`src/rtl/pe1_pass_sched.sv`:
```
// rtl/pe1_pass_sched.sv - PE1 pass scheduler: sequences NTT/INTT passes, issue addresses, write-back and twiddles
module pe1_pass_sched #(
  parameter int LOG_NBF_K = 6,
  parameter int LOG_NBF_D = 7,
  parameter int LAT_K2    = 4,
  parameter int LAT_K4N   = 4,
  parameter int LAT_K4I   = 14,
  parameter int LAT_D     = 4,
  parameter int TW_AW     = 11
) (
  input  logic                 clk,
  input  logic                 rst,
  input  logic                 start,
  input  logic                 op_kd,
  input  logic                 op_inv,
  input  logic                 hold,
  output logic                 sel_0,
  output logic                 sel_1,
  output logic                 KD_mode,
  output logic                 rd_en,
  output logic [LOG_NBF_D-1:0] rd_addr,
  output logic                 wr_en,
  output logic [LOG_NBF_D-1:0] wr_addr,
  output logic [TW_AW-1:0]     tw_addr,
  output logic [2:0]           pass_idx,
  output logic                 busy,
  output logic                 done
);

  localparam int MAX_A = (LAT_K2 > LAT_K4N) ? LAT_K2 : LAT_K4N;
  localparam int MAX_B = (LAT_K4I > LAT_D) ? LAT_K4I : LAT_D;
  localparam int DL    = (MAX_A > MAX_B) ? MAX_A : MAX_B;
  localparam int AW    = $clog2(DL);
  localparam logic [LOG_NBF_D-1:0] LAST_K = LOG_NBF_D'((1 << LOG_NBF_K) - 1);
  localparam logic [LOG_NBF_D-1:0] LAST_D = '1;

  typedef enum logic [1:0] {S_IDLE, S_ISSUE, S_DRAIN, S_DONE} state_t;

  state_t               state;
  logic                 kd;
  logic                 inv;
  logic [LOG_NBF_D-1:0] j;
  logic [AW-1:0]        cnt;
  logic [AW-1:0]        tap;
  logic [DL-1:0]        dl_v;
  logic [LOG_NBF_D-1:0] dl_a [DL];
  logic [2:0]           sel;
  logic [2:0]           last_pass;
  logic [LOG_NBF_D-1:0] last_j;
  logic [LOG_NBF_D-1:0] jsh;
  int                   lg;
  int                   sh;

  function automatic logic [2:0] sel_for(input logic k, input logic i, input logic [2:0] p);
    if (k) return i ? 3'b110 : 3'b100;
    else if (!i) return (p == 3'd3) ? 3'b000 : 3'b001;
    else return (p == 3'd0) ? 3'b010 : 3'b011;
  endfunction

  assign sel       = {KD_mode, sel_1, sel_0};
  assign last_pass = kd ? 3'd7 : 3'd3;
  assign last_j    = kd ? LAST_D : LAST_K;
  assign rd_en     = (state == S_ISSUE) && !hold;
  assign rd_addr   = j;
  // The tap follows the pass type; the line is flushed at every pass boundary.
  assign wr_en     = dl_v[tap];
  assign wr_addr   = dl_a[tap];

  always_comb begin
    case (sel)
      3'b000, 3'b010: tap = AW'(LAT_K2 - 1);
      3'b001:         tap = AW'(LAT_K4N - 1);
      3'b011:         tap = AW'(LAT_K4I - 1);
      default:        tap = AW'(LAT_D - 1);
    endcase
  end

  always_comb begin
    lg      = kd ? LOG_NBF_D : LOG_NBF_K;
    sh      = lg - ((int'(pass_idx) < lg) ? int'(pass_idx) : lg);
    jsh     = j >> sh;
    tw_addr = '0;
    if (state == S_ISSUE) tw_addr = TW_AW'({pass_idx, jsh});
  end

  always_ff @(posedge clk or negedge rst) begin
    if (!rst) begin
      state                   <= S_IDLE;
      kd                      <= 1'b0;
      inv                     <= 1'b0;
      j                       <= '0;
      cnt                     <= '0;
      pass_idx                <= '0;
      {KD_mode, sel_1, sel_0} <= '0;
      busy                    <= 1'b0;
      done                    <= 1'b0;
      dl_v                    <= '0;
      for (int i = 0; i < DL; i++) dl_a[i] <= '0;
    end else begin
      dl_v    <= {dl_v[DL-2:0], rd_en};
      dl_a[0] <= j;
      for (int i = 1; i < DL; i++) dl_a[i] <= dl_a[i-1];
      case (state)
        S_IDLE: begin
          if (start) begin
            kd                      <= op_kd;
            inv                     <= op_inv;
            pass_idx                <= '0;
            j                       <= '0;
            {KD_mode, sel_1, sel_0} <= sel_for(op_kd, op_inv, 3'd0);
            busy                    <= 1'b1;
            state                   <= S_ISSUE;
          end
        end
        S_ISSUE: begin
          if (rd_en) begin
            if (j == last_j) begin
              j     <= '0;
              cnt   <= '0;
              state <= S_DRAIN;
            end else begin
              j <= j + 1'b1;
            end
          end
        end
        S_DRAIN: begin
          if (cnt == tap) begin
            dl_v <= '0;
            if (pass_idx == last_pass) begin
              pass_idx                <= '0;
              {KD_mode, sel_1, sel_0} <= '0;
              busy                    <= 1'b0;
              done                    <= 1'b1;
              state                   <= S_DONE;
            end else begin
              pass_idx                <= pass_idx + 3'd1;
              {KD_mode, sel_1, sel_0} <= sel_for(kd, inv, pass_idx + 3'd1);
              state                   <= S_ISSUE;
            end
          end else begin
            cnt <= cnt + 1'b1;
          end
        end
        default: begin
          done  <= 1'b0;
          state <= S_IDLE;
        end
      endcase
    end
  end

endmodule

```
`config.mk`:
```
export PLATFORM = asap7
export DESIGN_NAME = pe1_pass_sched
export DESIGN_NICKNAME = d
export VERILOG_FILES = /design/src/rtl/pe1_pass_sched.sv
export SDC_FILE = /design/constraint.sdc
export NUM_CORES = 1
export LEC_CHECK = 0
export ABC_AREA = 1
export BUFFER_PORTS_ARGS = -buffer_cell BUFx2_ASAP7_75t_R
export CORE_MARGIN = 1
export CORE_UTILIZATION = 60
export CORNER = TC
export DETAILED_ROUTE_END_ITERATION = 10
export GPL_ROUTABILITY_DRIVEN = 0
export HOLD_SLACK_MARGIN = 3.0
export PLACE_DENSITY = 0.81
export SKIP_LAST_GASP = 1
export SLEW_MARGIN = 10
export SYNTH_ARGS = -nofsm -noshare
export SYNTH_HDL_FRONTEND = slang
export SYNTH_SLANG_ARGS = --single-unit
export TNS_END_PERCENT = 20
```
`constraint.sdc`:
```
# times in ps, capacitances in fF
create_clock -name clk -period 470 [get_ports clk]
set_input_delay 94 -clock clk [delete_from_list [all_inputs] [get_ports clk]]
set_output_delay 94 -clock clk [all_outputs]
set_load 0.5 [all_outputs]
```
==> results of run 1 <==
[cell usage in the layout (no fill, tap or decap), types with 12 or more instances in the layout]
cell	netlist	routed
AND3x1_ASAP7_75t_R	12	12
AO21x1_ASAP7_75t_R	20	20
AOI21x1_ASAP7_75t_R	16	16
BUFx10_ASAP7_75t_R	0	24
BUFx2_ASAP7_75t_R	4	39
DFFASRHQNx1_ASAP7_75t_R	135	135
INVx1_ASAP7_75t_R	123	123
NAND2x1_ASAP7_75t_R	43	43
NAND3x1_ASAP7_75t_R	14	14
NOR2x1_ASAP7_75t_R	49	49
OAI21x1_ASAP7_75t_R	18	18
TIEHIx1_ASAP7_75t_R	1	135
[registers in the layout, indices dropped and copies added, names as in the netlist]
| signal | count |
|---|---|
| sel_1 | 1 |
| state | 2 |
| done | 1 |
| sel_0 | 1 |
| dl_a | 98 |
| inv | 1 |
| rd_addr | 7 |
| busy | 1 |
| dl_v | 14 |
| cnt | 4 |
| KD_mode | 1 |
| kd | 1 |
| pass_idx | 3 |
[synthesized netlist by cell type (2+ instances only)]
library cell / n
DFFASRHQNx1_ASAP7_75t_R: 135
INVx1_ASAP7_75t_R: 123
NOR2x1_ASAP7_75t_R: 49
NAND2x1_ASAP7_75t_R: 43
AO21x1_ASAP7_75t_R: 20
OAI21x1_ASAP7_75t_R: 18
AOI21x1_ASAP7_75t_R: 16
NAND3x1_ASAP7_75t_R: 14
AND3x1_ASAP7_75t_R: 12
AND2x2_ASAP7_75t_R: 8
BUFx2_ASAP7_75t_R: 4
INVx3_ASAP7_75t_R: 4
OA21x2_ASAP7_75t_R: 4
OR3x1_ASAP7_75t_R: 4
BUFx6f_ASAP7_75t_R: 3
NOR3x1_ASAP7_75t_R: 3
BUFx3_ASAP7_75t_R: 2
INVx2_ASAP7_75t_R: 2
NAND2x2_ASAP7_75t_R: 2
NAND3x2_ASAP7_75t_R: 2
XOR2x2_ASAP7_75t_R: 2
[layout make-up]
type,instances,area [µm²],area share [%]
clock buffers,26,5.04,5.28
tie cells,136,5.95,6.23
repair buffers,44,3.43,3.59
clock inverters,6,0.569,0.595
inverters,130,5.89,6.17
well taps,84,2.45,2.56
multi-input cells,202,21.0,22.0
flip-flops and latches,135,51.2,53.6
[cell families after synthesis]
family | Yosys count | share of synthesized area (%)
buf+inv | 139 | 8.59
compound gates | 62 | 8.61
flops | 135 | 64.7
other cells | 2 | 0.111
xor+xnor | 2 | 0.406
simple gates | 138 | 17.6
[where the power goes]
group / total (mW) / internal [mW] / switching [mW]
Clock: 0.361 / 0.226 / 0.134
Combinational: 0.297 / 0.103 / 0.194
Sequential: 0.449 / 0.396 / 0.0524
[metrics by stage]
stage | power, mW | area [µm²] | hold slack (ps) | setup slack [ps]
finish | 1.11 | 95.5 | 20.8 | 16.3
global route | 1.14 | 95.5 | 16.5 | 0.555
floorplan | 0.691 | 84.9 | 46.6 | 139
global placement | 0.735 | 89.7 | 46.6 | 89.1
detailed placement | 0.742 | 89.7 | 47.0 | 80.6
CTS | 1.11 | 95.4 | 21.6 | 12.2
[worst register-to-register path, stage delays in order, from the launching register on]
cell and delay (ps):
DFFASRHQNx1_ASAP7_75t_R 69, INVx1_ASAP7_75t_R 36, NOR2x1_ASAP7_75t_R 69, NAND3x2_ASAP7_75t_R 81
INVx3_ASAP7_75t_R 44, NOR2x1_ASAP7_75t_R 22
[worst paths after layout]
path	startpoint	end	slack, ps	depth (start not counted)
hold / removal	rst	dl_a[16]	21	1
setup / recovery	pass_idx[0]	tw_addr[0]	16	9
hold reg to reg	dl_a[88]	dl_a[81]	42	1
min in group clk	op_inv	inv	35	2
setup reg to reg	state[0]	dl_v[6]	128	5
max in group asynchronous	rst	rd_addr[1]	304	2
[routing by layer]
layer / share of wire [%] / vias to the layer above / wire length (µm) / global-route usage, %
M1: - / 1643 / - / -
M2: 33 / 2519 / 394 / 18.5
M3: 54 / 261 / 641 / 18.4
M4: 10 / 24 / 120 / 4.22
M5: 1.8 / 0 / 21 / 1.99
M6: 0 / 0 / 0 / 0
M7: 0 / - / 0 / 0
[what timing repair did]
action,4_1_cts,5_1_grt
setup endpoints to repair,3,2
hold buffers,0,0
setup buffers,2,1
pin swaps,1,0
==> insert_results.sql, run 1 <==
INSERT INTO impl_metrics (metric_group, metric, value, unit) VALUES
('place', 'place_hpwl', '823', 'µm'),
('die', 'chipWidth', '13.5', 'µm'),
('grt', 'first_global_vias', '4355', ''),
('clock_network', 'cts.repair.resized', '0', ''),
('yosys', 'synthesis.area_per_instance', '0.165', 'µm²'),
('min_path', 'hold_path.class', 'input pin to asynchronous set/reset pin', ''),
('worst_setup_path', 'worstSetupEndpointType', 'output pin', ''),
('yosys', 'synthDominantCellAreaShare', '64.7', '%'),
('sta', 'unrepaired_setup_endpoints_after_global_routing', 'false', ''),
('layout', 'layout.cells.non_filler', '763', ''),
('yosys', 'synth_ff_type', 'DFFASRHQNx1_ASAP7_75t_R', ''),
('sta', 'timing_worst_slew_pin_value', '254', 'ps'),
('routing', 'drt-pass1-iter-count', '4', ''),
('die', 'initial_core_util', '60.9', '%'),
('die', 'die_h', '13.5', 'µm'),
('worst_setup_path', 'cp_slowest_cell', 'DFFASRHQNx1_ASAP7_75t_R', ''),
('worst_setup_path', 'cp_top_family', 'flip-flops', ''),
('run', 'maxCapViolCount', '0', ''),
('grt', 'grt_start_max_net_pins', '109', ''),
('routing', 'post_detailed_route_drc_marker_count', '0', ''),
('grt', 'wire_length_of_the_first_global_routing_pass', '2.02', 'mm'),
('yosys', 'synth-seq-cells', '135', ''),
('place', 'numPlacedInstances', '728', ''),
('yosys', 'synthCells', '478', ''),
('layout', 'share_of_cells_above_drive_strength_1', '15.2', '%'),
('pwr', 'p_leak', '57.2', 'nW'),
('yosys', 'cell_taking_the_most_area_after_synthesis', 'DFFASRHQNx1_ASAP7_75t_R', ''),
('routing', 'via_count', '4447', ''),
('sta', 'finalCritPeriodShare', '96.5', '%'),
('die', 'die_ar', '182', 'µm²'),
('pwr', 'power.density', '11600', 'mW/mm²'),
('worst_setup_path', 'critical-path-max-stage-delay', '87', 'ps'),
('yosys', 'yosys-top-cells-area', 'DFFASRHQNx1_ASAP7_75t_R 65%, INVx1_ASAP7_75t_R 6.8%, NOR2x1_ASAP7_75t_R 5.4%, NAND2x1_ASAP7_75t_R 4.8%, NAND3x1_ASAP7_75t_R 2.8%', ''),
('sta', 'fin_tns_setup', '0', 'ps'),
('clock_network', 'insertion_delay', '84', 'ps'),
('clock_network', 'clk_pin_slew_worst_paths', '15', 'ps'),
('run_status', 'outcome', 'finished, final reports clean', ''),
('sta', 'skew', '5.82', 'ps'),
('clock_network', 'cts_sinks', '135', ''),
('worst_setup_path', 'critical_path.most_common_cell', 'OAI21x1_ASAP7_75t_R', ''),
('layout', 'nets', '672', ''),
('layout', 'n_antenna_cell', '0', ''),
('place', 'port-buffer-count', '39', ''),
('routing', 'wl_per_cell', '1.54', 'µm'),
('clock_network', 'cts_tree', 'done', ''),
('die', 'fp-row-count', '42', ''),
('worst_setup_path', 'kind_of_start_point_of_the_critical_path', 'flop', ''),
('layout', 'growth_of_design_area_from_synthesis_to_finish', '20.8', '%'),
('routing', 'drt_first_iter_violations', '128', ''),
('sta', 'timing_max_transition_violations_final', '0', ''),
('sta', 'period_minus_slack', '454', 'ps'),
('grt', 'grt_util_all_layers', '8.73', '%'),
('routing', 'wl', '1.18', 'mm'),
('grt', 'residual_overflow_from_global_routing', '0', ''),
('clock_network', 'cts-root-buf', 'BUFx4_ASAP7_75t_R', ''),
('yosys', 'mappedNetlistArea', '79.1', 'µm²'),
('pwr', 'vdd_ir_drop_max', '4.56', 'mV'),
('worst_setup_path', 'worst-endpoint-arrival', '360', 'ps'),
('worst_setup_path', 'critical_path_class', 'flop to output pin', ''),
('worst_setup_path', 'crit_path_cell_trace', 'INVx5, NAND2x2, OAI21x1, BUFx3, NAND2x1, AOI21x1, OAI21x1, OAI21x1, BUFx2', ''),
('clock_network', 'numCtsBuffers', '17', ''),
('worst_setup_path', 'critPathRequiredTime', '376', 'ps'),
('yosys', 'synth.yosys.seq_area_share', '64.7', '%'),
('clock_network', 'clock_tree.buffer_depth', '2', ''),
('yosys', 'yosysWarnings', '1', ''),
('sta', 'achievable-frequency', '2.20', 'GHz'),
('layout', 'final_core_util', '73.6', '%'),
('worst_setup_path', 'cp_max_fo', '8', ''),
('sta', 'final_setup_violations', '0', ''),
('yosys', 'synthArstFlopShare', '100', '%'),
('sta', 'hold_viol_final', '0', ''),
('sta', 'max_slew_margin', '20.6', '%'),
('routing', 'post_drt_via_cell_ratio', '5.83', ''),
('routing', 'drtAntennaViolNets', '0', ''),
('layout', 'filler_cell_count', '599', ''),
('die', 'core', '130', 'µm²'),
('clock_network', 'htreeDepth', '4', ''),
('die', 'num_io_pins', '41', ''),
('worst_setup_path', 'timing.critical_path.buf_inv', '3', ''),
('yosys', 'yosys.cell_types.count', '29', '');
Power figures use the tool's default switching activity.
==> inputs of run 2 (changes only) <==
Clock period 470 ps to 520 ps, I/O delays scaled along.
==> insert_results.sql, run 2 (synthesized netlist as in run 1, its figures left out) <==
INSERT INTO impl_metrics (metric_group, metric, value, unit) VALUES
('run_status', 'outcome', 'finished, final reports clean', ''),
('worst_setup_path', 'cp_slowest_cell', 'DFFASRHQNx1_ASAP7_75t_R', ''),
('clock_network', 'insertion_delay', '82', 'ps'),
('clock_network', 'cts-root-buf', 'BUFx4_ASAP7_75t_R', ''),
('sta', 'final.setup.worst_slack', '32.9', 'ps'),
('clock_network', 'htreeDepth', '4', ''),
('worst_setup_path', 'r2r_slack', '184', 'ps'),
('worst_setup_path', 'kind_of_start_point_of_the_critical_path', 'flop', ''),
('routing', 'drt_first_iter_violations', '189', ''),
('routing', 'post_detailed_route_drc_marker_count', '0', ''),
('sta', 'max_slew_margin', '22.2', '%'),
('min_path', 'hold_path.class', 'input pin to asynchronous set/reset pin', ''),
('layout', 'layout.cells.non_filler', '762', ''),
('layout', 'n_antenna_cell', '0', ''),
('worst_setup_path', 'critical_path.reg2reg.startpoint', 'state[0]', ''),
('layout', 'final_instance_area', '95.0', 'µm²'),
('worst_setup_path', 'cp_top_family', 'flip-flops', ''),
('pwr', 'power.density', '10200', 'mW/mm²'),
('clock_network', 'cts_tree', 'done', ''),
('place', 'place_hpwl', '795', 'µm'),
('clock_network', 'cts_sinks', '135', ''),
('layout', 'area.sequential', '51.2', 'µm²'),
('sta', 'final_setup_violations', '0', ''),
('routing', 'via_count', '4356', ''),
('sta', 'timing_worst_slew_pin_value', '249', 'ps'),
('grt', 'grt_util_all_layers', '8.43', '%'),
('pwr', 'p_leak', '56.2', 'nW'),
('worst_setup_path', 'cp_max_fo', '9', ''),
('place', 'dp_worst_setup_slack', '103', 'ps'),
('die', 'core', '130', 'µm²'),
('worst_setup_path', 'critical_path.most_common_cell', 'OAI21x1_ASAP7_75t_R', ''),
('die', 'chipWidth', '13.5', 'µm'),
('worst_setup_path', 'timing.critical_path.buf_inv', '2', ''),
('grt', 'first_global_vias', '4181', ''),
('routing', 'wl_per_cell', '1.51', 'µm'),
('sta', 'hold_viol_final', '0', ''),
('pwr', 'power', '971', 'µW'),
('layout', 'growth_of_design_area_from_synthesis_to_finish', '20.1', '%'),
('die', 'die_ar', '182', 'µm²'),
('layout', 'largest_register_ff_count', '98', ''),
('place', 'port-buffer-count', '39', ''),
('worst_setup_path', 'critical_path_class', 'flop to output pin', ''),
('die', 'initial_core_util', '60.9', '%'),
('sta', 'skew', '5.02', 'ps'),
('layout', 'share_of_cells_above_drive_strength_1', '15.0', '%'),
('worst_setup_path', 'worst_r2r_path_depth', '5', ''),
('run', 'maxCapViolCount', '0', ''),
('routing', 'drtAntennaViolNets', '0', ''),
('die', 'die_h', '13.5', 'µm'),
('place', 'postPlaceCellArea', '89.5', 'µm²'),
('die', 'fp-row-count', '42', ''),
('worst_setup_path', 'critical-path-max-stage-delay', '92', 'ps'),
('clock_network', 'cts_hold_repair.buffers', '0', ''),
('grt', 'use_m2', '18.4', '%'),
('grt', 'residual_overflow_from_global_routing', '0', ''),
('die', 'num_io_pins', '41', ''),
('clock_network', 'clock_tree.buffer_depth', '2', ''),
('grt', 'routing_usage_on_m3', '17.0', '%'),
('sta', 'fin_tns_setup', '0', 'ps'),
('routing', 'post_drt_via_cell_ratio', '5.72', ''),
('layout', 'filler_cell_count', '570', ''),
('sta', 'unrepaired_setup_endpoints_after_global_routing', 'false', ''),
('worst_setup_path', 'critPathRequiredTime', '416', 'ps'),
('place', 'numPlacedInstances', '727', ''),
('pwr', 'vdd_ir_drop_max', '4.64', 'mV'),
('grt', 'wire_length_of_the_first_global_routing_pass', '1.94', 'mm'),
('clock_network', 'numCtsBuffers', '17', ''),
('layout', 'final_core_util', '73.2', '%'),
('worst_setup_path', 'worstSetupEndpointType', 'output pin', ''),
('grt', 'global_route.usage.m4', '3.64', '%'),
('worst_setup_path', 'crit_path_cell_trace', 'INVx5, NAND2x2, OAI21x1, NOR2x2, AND2x2, OAI21x1, OAI21x1, BUFx2', ''),
('grt', 'grt_start_max_net_pins', '77', ''),
('layout', 'nets', '672', ''),
('sta', 'achievable-frequency', '2.05', 'GHz'),
('worst_setup_path', 'worst-endpoint-arrival', '383', 'ps'),
('clock_network', 'cts.repair.resized', '0', ''),
('layout', 'registers.top_by_ff_count', 'dl_a', ''),
('clock_network', 'clk_pin_slew_worst_paths', '14', 'ps'),
('routing', 'drt-pass1-iter-count', '3', ''),
('grt', 'busiest_layer', 'M2', ''),
('routing', 'wl', '1.15', 'mm'),
('worst_setup_path', 'critical_path.reg2reg.endpoint', 'dl_v[7]', ''),
('layout', 'multi_input_comb_area', '21.0', 'µm²'),
('sta', 'holdWs', '37.0', 'ps'),
('layout', 'final_cell_mix', '135 x DFFASRHQNx1_ASAP7_75t_R, 135 x TIEHIx1_ASAP7_75t_R, 123 x INVx1_ASAP7_75t_R', ''),
('sta', 'period_minus_slack', '487', 'ps'),
('sta', 'finalCritPeriodShare', '93.7', '%'),
('sta', 'timing_max_transition_violations_final', '0', '');
run 2: area by class of cell:
type	count	share of cell area, %
clock buffers	26	4.94
clock inverters	5	0.445
inverters	130	6.20
multi-input cells	202	22.1
flip-flops and latches	135	53.9
well taps	84	2.58
tie cells	136	6.26
repair buffers	44	3.55
run 2: worst max-delay path by stage:
stage	from	to	depth (start not counted)
3_3_place_gp	kd	tw_addr[0]	8
6_report	pass_idx[0]	tw_addr[0]	8
5_1_grt	pass_idx[0]	tw_addr[0]	8
4_1_cts	kd	tw_addr[0]	8
3_5_place_dp	kd	tw_addr[0]	8
2_1_floorplan	pass_idx[0]	tw_addr[0]	8
run 2: routing by layer:
| layer | share of wire (%) | wire (µm) |
|---|---|---|
| M7 | 0 | 0 |
| M6 | 0 | 0 |
| M5 | 2.2 | 25 |
| M4 | 8.5 | 98 |
| M3 | 54 | 615 |
| M2 | 36 | 408 |
run 2: timing repair:
item / 4_1_cts / 5_1_grt
endpoints found under the setup margin: 0 / 2
setup buffers: 0 / 4
endpoints found under the hold margin: 0 / 0
run 2: where the power goes:
| group | total [mW] | switching, mW | internal (mW) |
|---|---|---|---|
| clock network | 0.300 | 0.114 | 0.185 |
| registers | 0.408 | 0.0497 | 0.358 |
| logic | 0.263 | 0.171 | 0.0914 |
| total | 0.971 | 0.335 | 0.635 |
==> inputs of run 3 (changes only) <==
==> constraint.sdc (replaced) <==
# times in ps, capacitances in fF
create_clock -name clk -period 520 [get_ports clk]
set_input_delay 52 -clock clk [delete_from_list [all_inputs] [get_ports clk]]
set_output_delay 52 -clock clk [all_outputs]
set_load 0.5 [all_outputs]
==> insert_results.sql, run 3 (synthesized netlist as in run 1, its figures left out) <==
INSERT INTO impl_metrics (metric_group, metric, value, unit) VALUES
('sta', 'timing_worst_slew_pin_value', '257', 'ps'),
('grt', 'grt_util_all_layers', '8.48', '%'),
('layout', 'nets', '671', ''),
('run', 'maxCapViolCount', '0', ''),
('sta', 'period_minus_slack', '449', 'ps'),
('sta', 'finalCritPeriodShare', '86.3', '%'),
('sta', 'hold_viol_final', '0', ''),
('grt', 'residual_overflow_from_global_routing', '0', ''),
('die', 'initial_core_util', '60.9', '%'),
('clock_network', 'insertion_delay', '82', 'ps'),
('layout', 'multi_input_comb_area', '21.0', 'µm²'),
('clock_network', 'htreeDepth', '4', ''),
('worst_setup_path', 'worst_r2r_path_depth', '5', ''),
('sta', 'achievable-frequency', '2.23', 'GHz'),
('layout', 'n_antenna_cell', '0', ''),
('routing', 'drt-pass1-iter-count', '4', ''),
('layout', 'growth_of_design_area_from_synthesis_to_finish', '19.8', '%'),
('clock_network', 'cts.repair.resized', '0', ''),
('clock_network', 'post-cts-setup-buffers', '0', ''),
('routing', 'drtAntennaViolNets', '0', ''),
('clock_network', 'cts_hold_repair.buffers', '2', ''),
('grt', 'grt_start_max_net_pins', '83', ''),
('worst_setup_path', 'critical_path.reg2reg.startpoint', 'state[0]', ''),
('clock_network', 'cts-root-buf', 'BUFx4_ASAP7_75t_R', ''),
('place', 'place_hpwl', '814', 'µm'),
('place', 'port-buffer-count', '39', ''),
('worst_setup_path', 'critical_path.reg2reg.endpoint', 'dl_v[13]', ''),
('layout', 'largest_register_ff_count', '98', ''),
('worst_setup_path', 'worstSetupEndpointType', 'output pin', ''),
('clock_network', 'numCtsBuffers', '17', ''),
('layout', 'share_of_cells_above_drive_strength_1', '14.8', '%'),
('worst_setup_path', 'cp_max_fo', '9', ''),
('sta', 'timing_max_transition_violations_final', '0', ''),
('sta', 'final_setup_violations', '0', ''),
('layout', 'registers.top_by_ff_count', 'dl_a', ''),
('sta', 'unrepaired_setup_endpoints_after_global_routing', 'false', ''),
('grt', 'wire_length_of_the_first_global_routing_pass', '1.97', 'mm'),
('worst_setup_path', 'setup.worst_path.start', 'kd', ''),
('routing', 'via_count', '4310', ''),
('die', 'chipWidth', '13.5', 'µm'),
('worst_setup_path', 'critPathRequiredTime', '468', 'ps'),
('worst_setup_path', 'critical_path_class', 'flop to output pin', ''),
('routing', 'post_drt_via_cell_ratio', '5.67', ''),
('layout', 'area.sequential', '51.2', 'µm²'),
('sta', 'skew', '5.07', 'ps'),
('run_status', 'outcome', 'finished, final reports clean', ''),
('layout', 'final_cell_mix', '135 x DFFASRHQNx1_ASAP7_75t_R, 135 x TIEHIx1_ASAP7_75t_R, 123 x INVx1_ASAP7_75t_R', ''),
('layout', 'filler_cell_count', '553', ''),
('worst_setup_path', 'kind_of_start_point_of_the_critical_path', 'flop', ''),
('clock_network', 'cts_sinks', '135', ''),
('die', 'die_h', '13.5', 'µm'),
('clock_network', 'clock_tree.buffer_depth', '2', ''),
('sta', 'max_slew_margin', '19.6', '%'),
('clock_network', 'cts_tree', 'done', ''),
('die', 'die_ar', '182', 'µm²'),
('die', 'num_io_pins', '41', ''),
('min_path', 'hold_path.class', 'input pin to asynchronous set/reset pin', ''),
('die', 'core', '130', 'µm²'),
('routing', 'post_detailed_route_drc_marker_count', '0', ''),
('clock_network', 'clk_pin_slew_worst_paths', '14', 'ps'),
('pwr', 'vdd_ir_drop_max', '4.78', 'mV'),
('pwr', 'power.density', '10100', 'mW/mm²'),
('pwr', 'power', '960', 'µW'),
('worst_setup_path', 'worst-endpoint-arrival', '397', 'ps'),
('routing', 'wl_per_cell', '1.50', 'µm'),
('pwr', 'p_leak', '55.9', 'nW'),
('worst_setup_path', 'r2r_slack', '183', 'ps'),
('grt', 'first_global_vias', '4231', ''),
('sta', 'fin_tns_setup', '0', 'ps'),
('die', 'fp-row-count', '42', ''),
('routing', 'wl', '1.14', 'mm'),
('routing', 'drt_first_iter_violations', '101', '');
[run 3: cell count changes in the layout (fill, tap and decap cells not counted), sizes merged]
cell / before / now
BUF: 70 / 67
INV: 135 / 136
[run 3: area by class of cell]
class	count	share of cell area, %
Tie cell	136	6.28
Clock inverter	6	0.492
Clock buffer	24	4.80
Timing Repair Buffer	43	3.42
Multi-Input combinational cell	202	22.2
Inverter	130	6.22
Sequential cell	135	54.0
Tap cell	84	2.59
[run 3: worst max-delay path, cell delays in order (launching register included)]
cell	delay [ps]
DFFASRHQNx1_ASAP7_75t_R	95
INVx1_ASAP7_75t_R	41
NAND2x1_ASAP7_75t_R	23
OAI21x1_ASAP7_75t_R	46
NAND2x1_ASAP7_75t_R	36
AOI21x1_ASAP7_75t_R	20
OAI21x1_ASAP7_75t_R	18
OAI21x1_ASAP7_75t_R	13
BUFx2_ASAP7_75t_R	20
[run 3: routing by layer]
layer / track usage, % / vias to the layer above / routed length, µm
M1: - / 1639 / -
M2: 19.3 / 2438 / 408
M3: 17.1 / 205 / 605
M4: 3.11 / 28 / 97
M5: 2.59 / 0 / 26
M6: 0 / 0 / 0
M7: 0 / - / 0
[run 3: how the worst max path moves through the flow]
stage,cells after the start,endpoint
2_1_floorplan,8,tw_addr[0]
3_5_place_dp,8,tw_addr[0]
6_report,8,tw_addr[0]
3_3_place_gp,8,tw_addr[0]
5_1_grt,8,tw_addr[1]
4_1_cts,8,tw_addr[0]
[run 3: stage by stage]
| stage | setup WS, ps | cells | instance area [µm²] | utilization, % | hold WS [ps] |
|---|---|---|---|---|---|
| after floorplan | 231 | 612 | 84.9 | - | 30.8 |
| after global placement | 165 | 727 | 89.5 | 68.9 | 46.7 |
| after detailed placement | 160 | 727 | 89.5 | 68.9 | 47.2 |
| after CTS | 70.9 | 759 | 94.7 | 72.9 | 8.97 |
| after global routing | 52.5 | 760 | 94.7 | 73.0 | 7.17 |
| final | 71.5 | 760 | 94.7 | 73.0 | 5.95 |
[run 3: power breakdown]
part / switching (mW) / leakage (nW) / internal [mW]
logic: 0.169 / 27.9 / 0.0865
registers: 0.0509 / 20.8 / 0.358
clock network: 0.114 / 7.18 / 0.182
